===== config.mk =====
export PLATFORM = ihp-sg13g2
export DESIGN_NAME = acc_requant_drain
export DESIGN_NICKNAME = d
export VERILOG_FILES = /design/src/rtl/npu_pkg.sv /design/src/rtl/requant_lane.sv /design/src/rtl/acc_requant_drain.sv
export SDC_FILE = /design/constraint.sdc
export NUM_CORES = 2
export LEC_CHECK = 0
export ABC_AREA = 1
export BUFFER_PORTS_ARGS = -buffer_cell sg13g2_buf_1
export CORE_ASPECT_RATIO = 1.75
export CORE_UTILIZATION = 40
export CTS_CLUSTER_DIAMETER = 100
export CTS_CLUSTER_SIZE = 4
export DETAILED_ROUTE_END_ITERATION = 7
export PLACE_DENSITY = 0.57
export SLEW_MARGIN = 20
export SYNTH_ARGS = -nofsm -noshare
export SYNTH_HDL_FRONTEND = slang
export SYNTH_SLANG_ARGS = --single-unit

===== constraint.sdc =====
create_clock -name clock -period 5.15 [get_ports clock]
set_clock_uncertainty 0.1 [all_clocks]
set_input_delay 0.7725 -clock clock [delete_from_list [all_inputs] [get_ports clock]]
set_output_delay 0.7725 -clock clock [all_outputs]
set_load 0.1 [all_outputs]

===== src/rtl/npu_pkg.sv =====
// Shared constants and types for the NPU accumulator drain / requantization path.
package npu_pkg;

  localparam int ACC_W = 20;

  localparam int INT8_MIN = -128;
  localparam int INT8_MAX = 127;
  localparam int INT4_MIN = -8;
  localparam int INT4_MAX = 7;

  typedef enum logic [1:0] {
    IDLE  = 2'd0,
    DRAIN = 2'd1,
    FLUSH = 2'd2
  } drain_state_t;

  typedef enum logic {
    RND_TRUNC   = 1'b0,
    RND_HALF_UP = 1'b1
  } round_mode_t;

  localparam round_mode_t REQUANT_ROUND = RND_HALF_UP;

endpackage


===== src/rtl/requant_lane.sv =====
// Combinational requantizer: round, arithmetic shift, add zero point, clamp
// into a signed OUT_W-bit result (OUT_W is 8 or 4).
module requant_lane
  import npu_pkg::*;
#(
  parameter int IN_W  = 37,
  parameter int OUT_W = 8
) (
  input  logic [IN_W-1:0]  prod,
  input  logic [4:0]       shift,
  input  logic [OUT_W-1:0] zp,
  output logic [OUT_W-1:0] y
);

  // Internal width covers a 31-bit rounding bias even for narrow products.
  localparam int SW      = ((IN_W > 32) ? IN_W : 32) + 2;
  localparam int OUT_MIN = (OUT_W == 4) ? INT4_MIN : INT8_MIN;
  localparam int OUT_MAX = (OUT_W == 4) ? INT4_MAX : INT8_MAX;
  localparam logic signed [SW-1:0] LO_LIM = SW'(OUT_MIN);
  localparam logic signed [SW-1:0] HI_LIM = SW'(OUT_MAX);

  logic signed [SW-1:0] p_ext;
  logic signed [SW-1:0] bias;
  logic signed [SW-1:0] rounded;
  logic signed [SW-1:0] shifted;
  logic signed [SW-1:0] zp_ext;
  logic signed [SW-1:0] offset;

  // Round-half-up, shift, offset and saturate.
  always_comb begin
    p_ext  = $signed({{(SW-IN_W){prod[IN_W-1]}}, prod});
    zp_ext = $signed({{(SW-OUT_W){zp[OUT_W-1]}}, zp});
    bias   = '0;
    if (REQUANT_ROUND == RND_HALF_UP && shift != 5'd0) begin
      bias = SW'(1) << (shift - 5'd1);
    end
    rounded = p_ext + bias;
    shifted = rounded >>> shift;
    offset  = shifted + zp_ext;
    if (offset > HI_LIM) begin
      y = HI_LIM[OUT_W-1:0];
    end else if (offset < LO_LIM) begin
      y = LO_LIM[OUT_W-1:0];
    end else begin
      y = offset[OUT_W-1:0];
    end
  end

endmodule


===== src/rtl/acc_requant_drain.sv =====
// Snapshots one row of MAC accumulators, clears the MACs, and streams one
// requantized byte per column (INT8 or packed dual INT4) over valid/ready.
//
// state | meaning
// IDLE  | waiting for i_start; config and row are latched on start
// DRAIN | issuing columns 0..NUM_COLS-1 into the two-stage pipeline
// FLUSH | waiting for the last beat to be accepted, then pulse o_done
module acc_requant_drain
  import npu_pkg::*;
#(
  parameter int NUM_COLS = 4,
  parameter int ACC_W    = npu_pkg::ACC_W,
  parameter int SCALE_W  = 16
) (
  input  logic                        clock,
  input  logic                        reset,
  input  logic                        i_start,
  input  logic [NUM_COLS*ACC_W-1:0]   i_acc_vec,
  input  logic                        i_int4_mode,
  input  logic [SCALE_W-1:0]          i_scale,
  input  logic [4:0]                  i_shift,
  input  logic [7:0]                  i_zero_point,
  output logic                        o_clear_acc,
  output logic                        o_busy,
  output logic                        o_valid,
  input  logic                        i_ready,
  output logic [7:0]                  o_data,
  output logic [$clog2(NUM_COLS)-1:0] o_col_idx,
  output logic                        o_last,
  output logic                        o_done
);

  localparam int CW   = $clog2(NUM_COLS);
  localparam int HW   = ACC_W / 2;
  localparam int P8W  = ACC_W + SCALE_W + 1;
  localparam int P4W  = HW + SCALE_W + 1;
  localparam logic [CW-1:0] LAST_COL = CW'(NUM_COLS - 1);

  drain_state_t state, next_state;

  logic [NUM_COLS*ACC_W-1:0] acc_q;
  logic                      mode_q;
  logic [SCALE_W-1:0]        scale_q;
  logic [4:0]                shift_q;
  logic [7:0]                zp_q;
  logic [CW-1:0]             col_q;

  logic                  a_valid;
  logic [CW-1:0]         a_col;
  logic                  a_last;
  logic signed [P8W-1:0] a_p8;
  logic signed [P4W-1:0] a_phi;
  logic signed [P4W-1:0] a_plo;

  logic                  advance;
  logic                  start_ok;
  logic                  issue;
  logic                  last_accept;
  logic [ACC_W-1:0]      col_acc;
  logic signed [P8W-1:0] p8;
  logic signed [P4W-1:0] phi;
  logic signed [P4W-1:0] plo;
  logic [7:0]            y8;
  logic [3:0]            y_hi;
  logic [3:0]            y_lo;

  assign advance = !o_valid || i_ready;

  // State register.
  always_ff @(posedge clock) begin
    if (reset) state <= IDLE;
    else       state <= next_state;
  end

  // Next-state logic.
  always_comb begin
    next_state = state;
    case (state)
      IDLE:    if (i_start) next_state = DRAIN;
      DRAIN:   if (issue && col_q == LAST_COL) next_state = FLUSH;
      FLUSH:   if (last_accept) next_state = IDLE;
      default: next_state = IDLE;
    endcase
  end

  // State-decoded controls.
  always_comb begin
    start_ok    = 1'b0;
    issue       = 1'b0;
    last_accept = 1'b0;
    o_busy      = 1'b0;
    case (state)
      IDLE:  start_ok = i_start;
      DRAIN: begin
        o_busy = 1'b1;
        issue  = advance;
      end
      FLUSH: begin
        o_busy      = 1'b1;
        last_accept = o_valid && o_last && i_ready;
      end
      default: ;
    endcase
  end

  // Row snapshot, frozen config, column counter and control pulses.
  always_ff @(posedge clock) begin
    if (reset) begin
      acc_q       <= '0;
      mode_q      <= 1'b0;
      scale_q     <= '0;
      shift_q     <= '0;
      zp_q        <= '0;
      col_q       <= '0;
      o_clear_acc <= 1'b0;
      o_done      <= 1'b0;
    end else begin
      if (start_ok) begin
        acc_q   <= i_acc_vec;
        mode_q  <= i_int4_mode;
        scale_q <= i_scale;
        shift_q <= i_shift;
        zp_q    <= i_zero_point;
        col_q   <= '0;
      end else if (issue) begin
        col_q <= (col_q == LAST_COL) ? '0 : col_q + 1'b1;
      end
      o_clear_acc <= start_ok;
      o_done      <= last_accept;
    end
  end

  // Column select and the three products (full INT8, INT4 high and low halves).
  always_comb begin
    col_acc = acc_q[col_q*ACC_W +: ACC_W];
    p8  = P8W'($signed(col_acc)) * P8W'($signed({1'b0, scale_q}));
    phi = P4W'($signed(col_acc[ACC_W-1:HW])) * P4W'($signed({1'b0, scale_q}));
    plo = P4W'($signed(col_acc[HW-1:0])) * P4W'($signed({1'b0, scale_q}));
  end

  // Stage A: multiply register.
  always_ff @(posedge clock) begin
    if (reset) begin
      a_valid <= 1'b0;
      a_col   <= '0;
      a_last  <= 1'b0;
      a_p8    <= '0;
      a_phi   <= '0;
      a_plo   <= '0;
    end else if (advance) begin
      a_valid <= issue;
      if (issue) begin
        a_col  <= col_q;
        a_last <= (col_q == LAST_COL);
        a_p8   <= p8;
        a_phi  <= phi;
        a_plo  <= plo;
      end
    end
  end

  requant_lane #(.IN_W(P8W), .OUT_W(8)) u_lane_int8 (
    .prod  (a_p8),
    .shift (shift_q),
    .zp    (zp_q),
    .y     (y8)
  );

  requant_lane #(.IN_W(P4W), .OUT_W(4)) u_lane_hi (
    .prod  (a_phi),
    .shift (shift_q),
    .zp    (zp_q[3:0]),
    .y     (y_hi)
  );

  requant_lane #(.IN_W(P4W), .OUT_W(4)) u_lane_lo (
    .prod  (a_plo),
    .shift (shift_q),
    .zp    (zp_q[3:0]),
    .y     (y_lo)
  );

  // Stage B: requantized output register; holds while stalled.
  always_ff @(posedge clock) begin
    if (reset) begin
      o_valid   <= 1'b0;
      o_data    <= '0;
      o_col_idx <= '0;
      o_last    <= 1'b0;
    end else if (advance) begin
      o_valid <= a_valid;
      if (a_valid) begin
        o_data    <= mode_q ? {y_hi, y_lo} : y8;
        o_col_idx <= a_col;
        o_last    <= a_last;
      end
    end
  end

endmodule


After elaboration in Yosys (flattened, before gate mapping)
Index checks and enable logic that the tools add are counted.
{"block": "word_totals", "mem_bits_rw": 0, "memories": 0, "mem_bits_ro": 0, "latchBits": 0, "reg_bits": 223, "out_inout_bits": 15}
{"block": "classes", "n_bitwise": 0, "muxes": 18, "add_sub_neg": 8, "div": 0, "shifts": 6, "reduce_logical": 12, "order_cmp": 6, "mul": 4, "eq_ne": 6}
{"op": "80-bit by 8-bit variable part select with 20-bit output", "count": 1}
{"op": "27-bit by 34-bit adder with 34-bit output", "count": 2}
{"op": "34-bit by 4-bit adder with 34-bit output", "count": 2}
{"op": "34-bit by 4-bit > comparator with 1-bit output (second input constant)", "count": 2}
{"op": "34-bit by 4-bit < comparator with 1-bit output (second input constant)", "count": 2}
{"op": "34-bit by 5-bit >>> shifter with 34-bit output", "count": 2}
{"op": "10-bit by 17-bit multiplier with 27-bit output", "count": 2}
{"op": "37-bit by 39-bit adder with 39-bit output", "count": 1}
{"op": "39-bit by 8-bit adder with 39-bit output", "count": 1}
{"op": "39-bit by 8-bit > comparator with 1-bit output (second input constant)", "count": 1}
{"op": "39-bit by 8-bit < comparator with 1-bit output (second input constant)", "count": 1}
{"op": "39-bit 2-to-1 mux", "count": 1}
{"op": "1-bit by 5-bit << shifter with 39-bit output (first input constant)", "count": 1}
{"op": "39-bit by 5-bit >>> shifter with 39-bit output", "count": 1}
{"op": "20-bit by 17-bit multiplier with 37-bit output", "count": 1}
{"op": "34-bit 2-to-1 mux", "count": 1}
{"op": "1-bit by 5-bit << shifter with 34-bit output (first input constant)", "count": 1}
{"op": "8-bit 2-to-1 mux", "count": 3}
{"op": "4-bit 2-to-1 mux", "count": 4}
{"op": "2-bit 2-to-1 mux", "count": 4}
{"op": "2-bit != test (second input constant)", "count": 3}
{"op": "2-bit one-hot mux with 3 select lines", "count": 1}
{"op": "2-bit by 3-bit multiplier with 5-bit output (second input constant)", "count": 1}
{"op": "5-bit nonzero test", "count": 1}
{"op": "other kinds (12)", "count": 20}

Depth between registers and ports, before layout
{"block": "logic_depth", "word_depth": 10, "mapped_depth": 79, "depth_no_buf": 76}

By module
From an unflattened synthesis, not the netlist that was laid out.
{"block": "hier_totals", "hier_cells": 7843, "area_unflattened_um2": 83268.3}
{"module": "acc_requant_drain", "area_each_um2": 58257.3, "seq_area_each_um2": 10532.6, "cells_each": 5049, "n_inst": 1}
{"module": "requant_lane at u_lane_hi ...", "area_each_um2": 7522.4, "seq_area_each_um2": 0.0, "cells_each": 835, "n_inst": 2}
{"module": "requant_lane at u_lane_int8", "area_each_um2": 9966.1, "seq_area_each_um2": 0.0, "cells_each": 1124, "n_inst": 1}

Worst setup path before layout
No wires, ideal clock.
{"block": "synth_path", "path_type": "reg-to-reg", "startpoint": "register shift_q[0]", "endpoint": "register o_data[5]", "setup_slack_ps": -75, "n_path_buf": 5, "t_arrival_ps": 5004, "stages_incl_launch_ff": 70, "setup_ps": 122, "required_time_ps": 4928, "path_cell_list": "dfrbpq_1 -> buf_16 -> nor2_2 -> buf_8 -> nand2_2 -> nor2_2 -> inv_4 -> nand2_2 -> buf_8 -> nand2_2 -> xnor2_1 -> nand2_2 -> nand2_2 -> nand3_1 -> a21oi_2 -> nand2b_2 -> nand2_2 -> nand2_2 -> [34 not listed] -> nand2_2 -> nand3_1 -> o21ai_1 -> nand3_1 -> nand2_2 -> xnor2_1 -> nor2_1 -> nand3_1 -> nor2b_2 -> nand2_1 -> nor2_2 -> nand2_1 -> nand2_2 -> buf_8 -> nand2_1 -> nand2_2 -> nand3_1 -> a21oi_2"}
{"block": "synth_via", "elab_chain_cells": 10, "elab_cells_between_ends": 21, "classes_between": "add/sub (5); order compare (4); shift (4); mux (7); reduce/logical (1)"}
{"item": "from (decl)", "line": "acc_requant_drain.sv:44", "rtl": "logic [4:0] shift_q;"}
{"item": "from (signal assigned)", "line": "acc_requant_drain.sv:122", "rtl": "shift_q <= i_shift;"}
{"item": "5-bit by 1-bit subtractor with 5-bit output", "line": "requant_lane.sv:35", "rtl": "bias = SW'(1) << (shift - 5'd1);"}
{"item": "1-bit by 5-bit << shifter with 39-bit output or 1-bit by 5-bit << shifter with 34-bit output (tied branches)", "line": "requant_lane.sv:35"}
{"item": "39-bit 2-to-1 mux or 34-bit 2-to-1 mux (tied branches)", "line": "requant_lane.sv:34", "rtl": "if (REQUANT_ROUND == RND_HALF_UP && shift != 5'd0) begin"}
{"item": "37-bit by 39-bit adder with 39-bit output or 27-bit by 34-bit adder with 34-bit output (tied branches)", "line": "requant_lane.sv:37", "rtl": "rounded = p_ext + bias;"}
{"item": "39-bit by 5-bit >>> shifter with 39-bit output or 34-bit by 5-bit >>> shifter with 34-bit output (tied branches)", "line": "requant_lane.sv:38", "rtl": "shifted = rounded >>> shift;"}
{"item": "39-bit by 8-bit adder with 39-bit output or 34-bit by 4-bit adder with 34-bit output (tied branches)", "line": "requant_lane.sv:39", "rtl": "offset = shifted + zp_ext;"}
{"item": "39-bit by 8-bit < comparator with 1-bit output or 34-bit by 4-bit < comparator with 1-bit output (tied branches)", "line": "requant_lane.sv:42", "rtl": "end else if (offset < LO_LIM) begin"}
{"item": "8-bit 2-to-1 mux or 4-bit 2-to-1 mux (tied branches)", "line": "requant_lane.sv:42"}
{"item": "8-bit 2-to-1 mux or 4-bit 2-to-1 mux (tied branches)", "line": "requant_lane.sv:40", "rtl": "if (offset > HI_LIM) begin"}
{"item": "8-bit 2-to-1 mux *", "line": "acc_requant_drain.sv:193", "rtl": "o_data <= mode_q ? {y_hi, y_lo} : y8;"}
{"item": "to (signal assigned)", "line": "acc_requant_drain.sv:193"}
{"item": "to (decl)", "line": "acc_requant_drain.sv:27", "rtl": "output logic [7:0] o_data,"}
Every way passes the cells marked *; elsewhere a longest branch is shown, timed or not.
A chain may end at the register's enable or synchronous reset.

Final worst setup path
{"block": "layout_path", "startpoint": "register shift_q[2]", "endpoint": "register o_data[0]"}
Same word-level chain as after synthesis.

==> impl_metrics.json <==
{
  "vdd_drop_max_mv": 11.8,
  "clk_pin_slew_ps": 20,
  "dp_cells": 9908,
  "postLayoutSetupSlackWorst_ps": -1150,
  "drt_iter0_drc": 3805,
  "rsz0062_at_grt": "yes",
  "total_power_mw": 10.8,
  "start_util_pct": 40.2,
  "final_hold_viol_count": 0,
  "worst_pin_slew_ps": 517,
  "portBuffers": 128,
  "cts_buffers": 74,
  "setup_violations": 14,
  "crit_slowest_cell": "dfrbpq_1",
  "powerDensity_mw_per_mm2": 103,
  "area_delta_synth_final_pct": 33.2,
  "syn_area_mm2": 0.0789,
  "clkSinkCount": 214,
  "cp_data_required_time_ps": 5250,
  "hold_buffers": 0,
  "max_stage_delay_ps": 180,
  "diodes": 0,
  "ant_nets": 0,
  "wl_um": 229000,
  "rows": 155,
  "crit_type": "reg -> reg",
  "critPathLaunchType": "flip-flop",
  "die_y_um": 623,
  "worst_setup_path_end_kind": "flip-flop",
  "synthDistinctLibCells": 41,
  "grt_antenna_before_repair": 0,
  "path_max_fanout": 7,
  "violations": "fanout limit, setup timing",
  "nWellTaps": 0,
  "drc_errors": 0,
  "ys_warn_count": 1,
  "outcome": "complete, but fails checks",
  "arrival_ps": 6400,
  "postSynthAreaPerCell_um2": 10.8,
  "power_leakage_nw": 6110,
  "core_mm2": 0.196,
  "firstDrtPassIters": 5,
  "grt_max_degree": 17,
  "fmaxAchievable_mhz": 159,
  "gr-total-overflow": 0,
  "clk_path_buf_depth": 3,
  "clock_latency_ps": 340,
  "nets": 10600,
  "dieArea_mm2": 0.231,
  "die_w_um": 371,
  "ios": 129,
  "drv_cap": 0,
  "synth-seq-cells": 214,
  "setup_tns_ps": -9800,
  "slew_violations": 0,
  "vias": 56400,
  "synth_ff_type": "dfrbpq_1",
  "grt_pass1_wl_um": 344000,
  "relSlewSlack_pct": 79.4,
  "seq_area_frac_synth_pct": 13.3,
  "fin_cells": 10500,
  "h-tree-depth": 4,
  "vias_per_cell": 5.40,
  "grt_pass1_vias": 51200,
  "min_path_type": "reg -> reg",
  "cpMostUsedCell": "buf_1",
  "syn_inst": 7334,
  "finalCritPeriodShare_pct": 122,
  "drive_gt1_share_pct": 6.82,
  "drv_fanout": 1,
  "cts_tree": "built",
  "fin_crit_ps": 6300,
  "wl_per_cell_um": 21.9,
  "finalWeightedCongestion": 0.530,
  "grtUsageTotal_pct": 12.6,
  "root_buffer": "buf_16",
  "place_hpwl_um": 197000
}
-- power breakdown --
part | switching (mW) | internal, mW | total (mW)
Clock | 0.827 | 2.28 | 3.11
Combinational | 2.91 | 2.32 | 5.23
Sequential | 0.0637 | 2.43 | 2.49
Total | 3.80 | 7.03 | 10.8
-- worst max-delay path, delay by kind of cell (launching register included) --
kind / cells / cell delay [ps]
buffers and inverters: 30 / 2390
AND/OR/NAND/NOR: 35 / 2770
XOR/XNOR: 1 / 70
AO/OA/AOI/OAI: 6 / 680
flip-flops: 1 / 180
-- sequential cells by signal, indices dropped and copies added, names as in the netlist --
| signal | flops |
|---|---|
| acc_q | 80 |
| a_p8 | 36 |
| a_phi | 27 |
| a_plo | 19 |
| scale_q | 16 |
| o_data | 8 |
| zp_q | 8 |
| shift_q | 5 |
| a_col | 2 |
| col_q | 2 |
| o_col_idx | 2 |
| state | 2 |
| a_last | 1 |
| a_valid | 1 |
| mode_q | 1 |
| o_clear_acc | 1 |
| o_done | 1 |
| o_last | 1 |
| o_valid | 1 |
-- synth_stat cells (10+ instances only) --
cell	number	area share (%)
nand2_1	1117	10
nor2_1	986	9.1
inv_1	739	5.1
xnor2_1	723	13
a21oi_1	584	6.7
xor2_1	580	11
o21ai_1	511	5.9
nand3_1	313	3.6
nor2b_1	269	3.1
dfrbpq_1	214	13
buf_1	210	1.9
a21o_1	201	3.2
and2_1	198	2.3
nand2b_1	190	2.2
nand2_2	135	1.9
a22oi_1	57	0.78
buf_16	36	2.1
nor3_1	35	0.40
buf_8	34	1.0
a221oi_1	28	0.52
nand4_1	23	0.32
buf_4	18	0.33
a21oi_2	15	0.28
nor2_2	15	0.21
buf_2	13	0.15
or2_1	13	0.15
inv_2	12	0.11
mux2_1	12	0.28
nor4_1	10	0.14
-- metal layers --
metal / vias up / global-route usage (%) / share of wire (%) / wire length, µm
Metal4: 22 / 2.70 / 13 / 30100
Metal3: 2437 / 14.6 / 32 / 73000
Metal5: - / 0 / 0.052 / 120
Metal1: 29400 / - / - / -
Metal2: 24600 / 35.5 / 55 / 126000
-- placed cells by master, fill, tap and decap left out, types with 210 or more instances in the layout --
master / count
nand2_2: 225
inv_1: 718
a21oi_1: 553
tiehi: 214
buf_1: 2922
nor2b_1: 255
nor2_1: 945
xnor2_1: 723
nand2_1: 1027
nand3_1: 313
dfrbpq_1: 210
xor2_1: 580
o21ai_1: 511
-- final timing paths --
kind / start / to / slack (ps) / depth (start not counted)
worst max register to register: shift_q[2] / o_data[0] / -1150 / 72
worst min-delay path: a_col[1] / o_col_idx[1] / 190 / 2
worst max-delay path: shift_q[2] / o_data[0] / -1150 / 72
worst min register to register: a_col[1] / o_col_idx[1] / 190 / 2
-- area by class of cell --
class / count / area, µm²
fillers: 12400 / 91200
flip-flops and latches: 214 / 10500
repair buffers: 3130 / 24400
multi-input cells: 6045 / 60500
tie cells: 214 / 1550
clock inverters: 10 / 61.7
clock buffers: 82 / 3680
inverters: 763 / 4390
-- cell families (layout without fill, tap and decap cells) --
family	after synthesis	in the layout	synth area share [%]
DFF	214	214	13.3
other	1	214	0.00920
and+or+nand+nor	3332	3332	34.0
xor gates and xnor gates	1303	1303	24.0
muxes	14	14	0.327
AOI/OAI and AO/OA	1396	1396	17.4
buffers and inverters	1074	3985	11.0
-- per-stage QoR --
| step | instance area, µm² | utilization, % | setup WS [ps] | hold WS [ps] |
|---|---|---|---|---|
| 3_3_place_gp | 96300 | 49.1 | -747 | 178 |
| 3_5_place_dp | 96300 | 49.1 | -844 | 187 |
| 4_1_cts | 103000 | 52.5 | -704 | 191 |
| 2_1_floorplan | 80500 | - | -46.2 | 152 |
| 6_report | 105000 | 53.5 | -1150 | 193 |
| 5_1_grt | 105000 | 53.5 | -1640 | 208 |
-- repair_timing --
action                                 in CTS  in global routing
setup buffers                             374                173
pin swaps                                  85                260
endpoints found under the hold margin       0                  0
setup endpoints to repair                  22                 44
gates resized for setup                    89                265
Note: power is estimated with default switching activity, not from simulation.
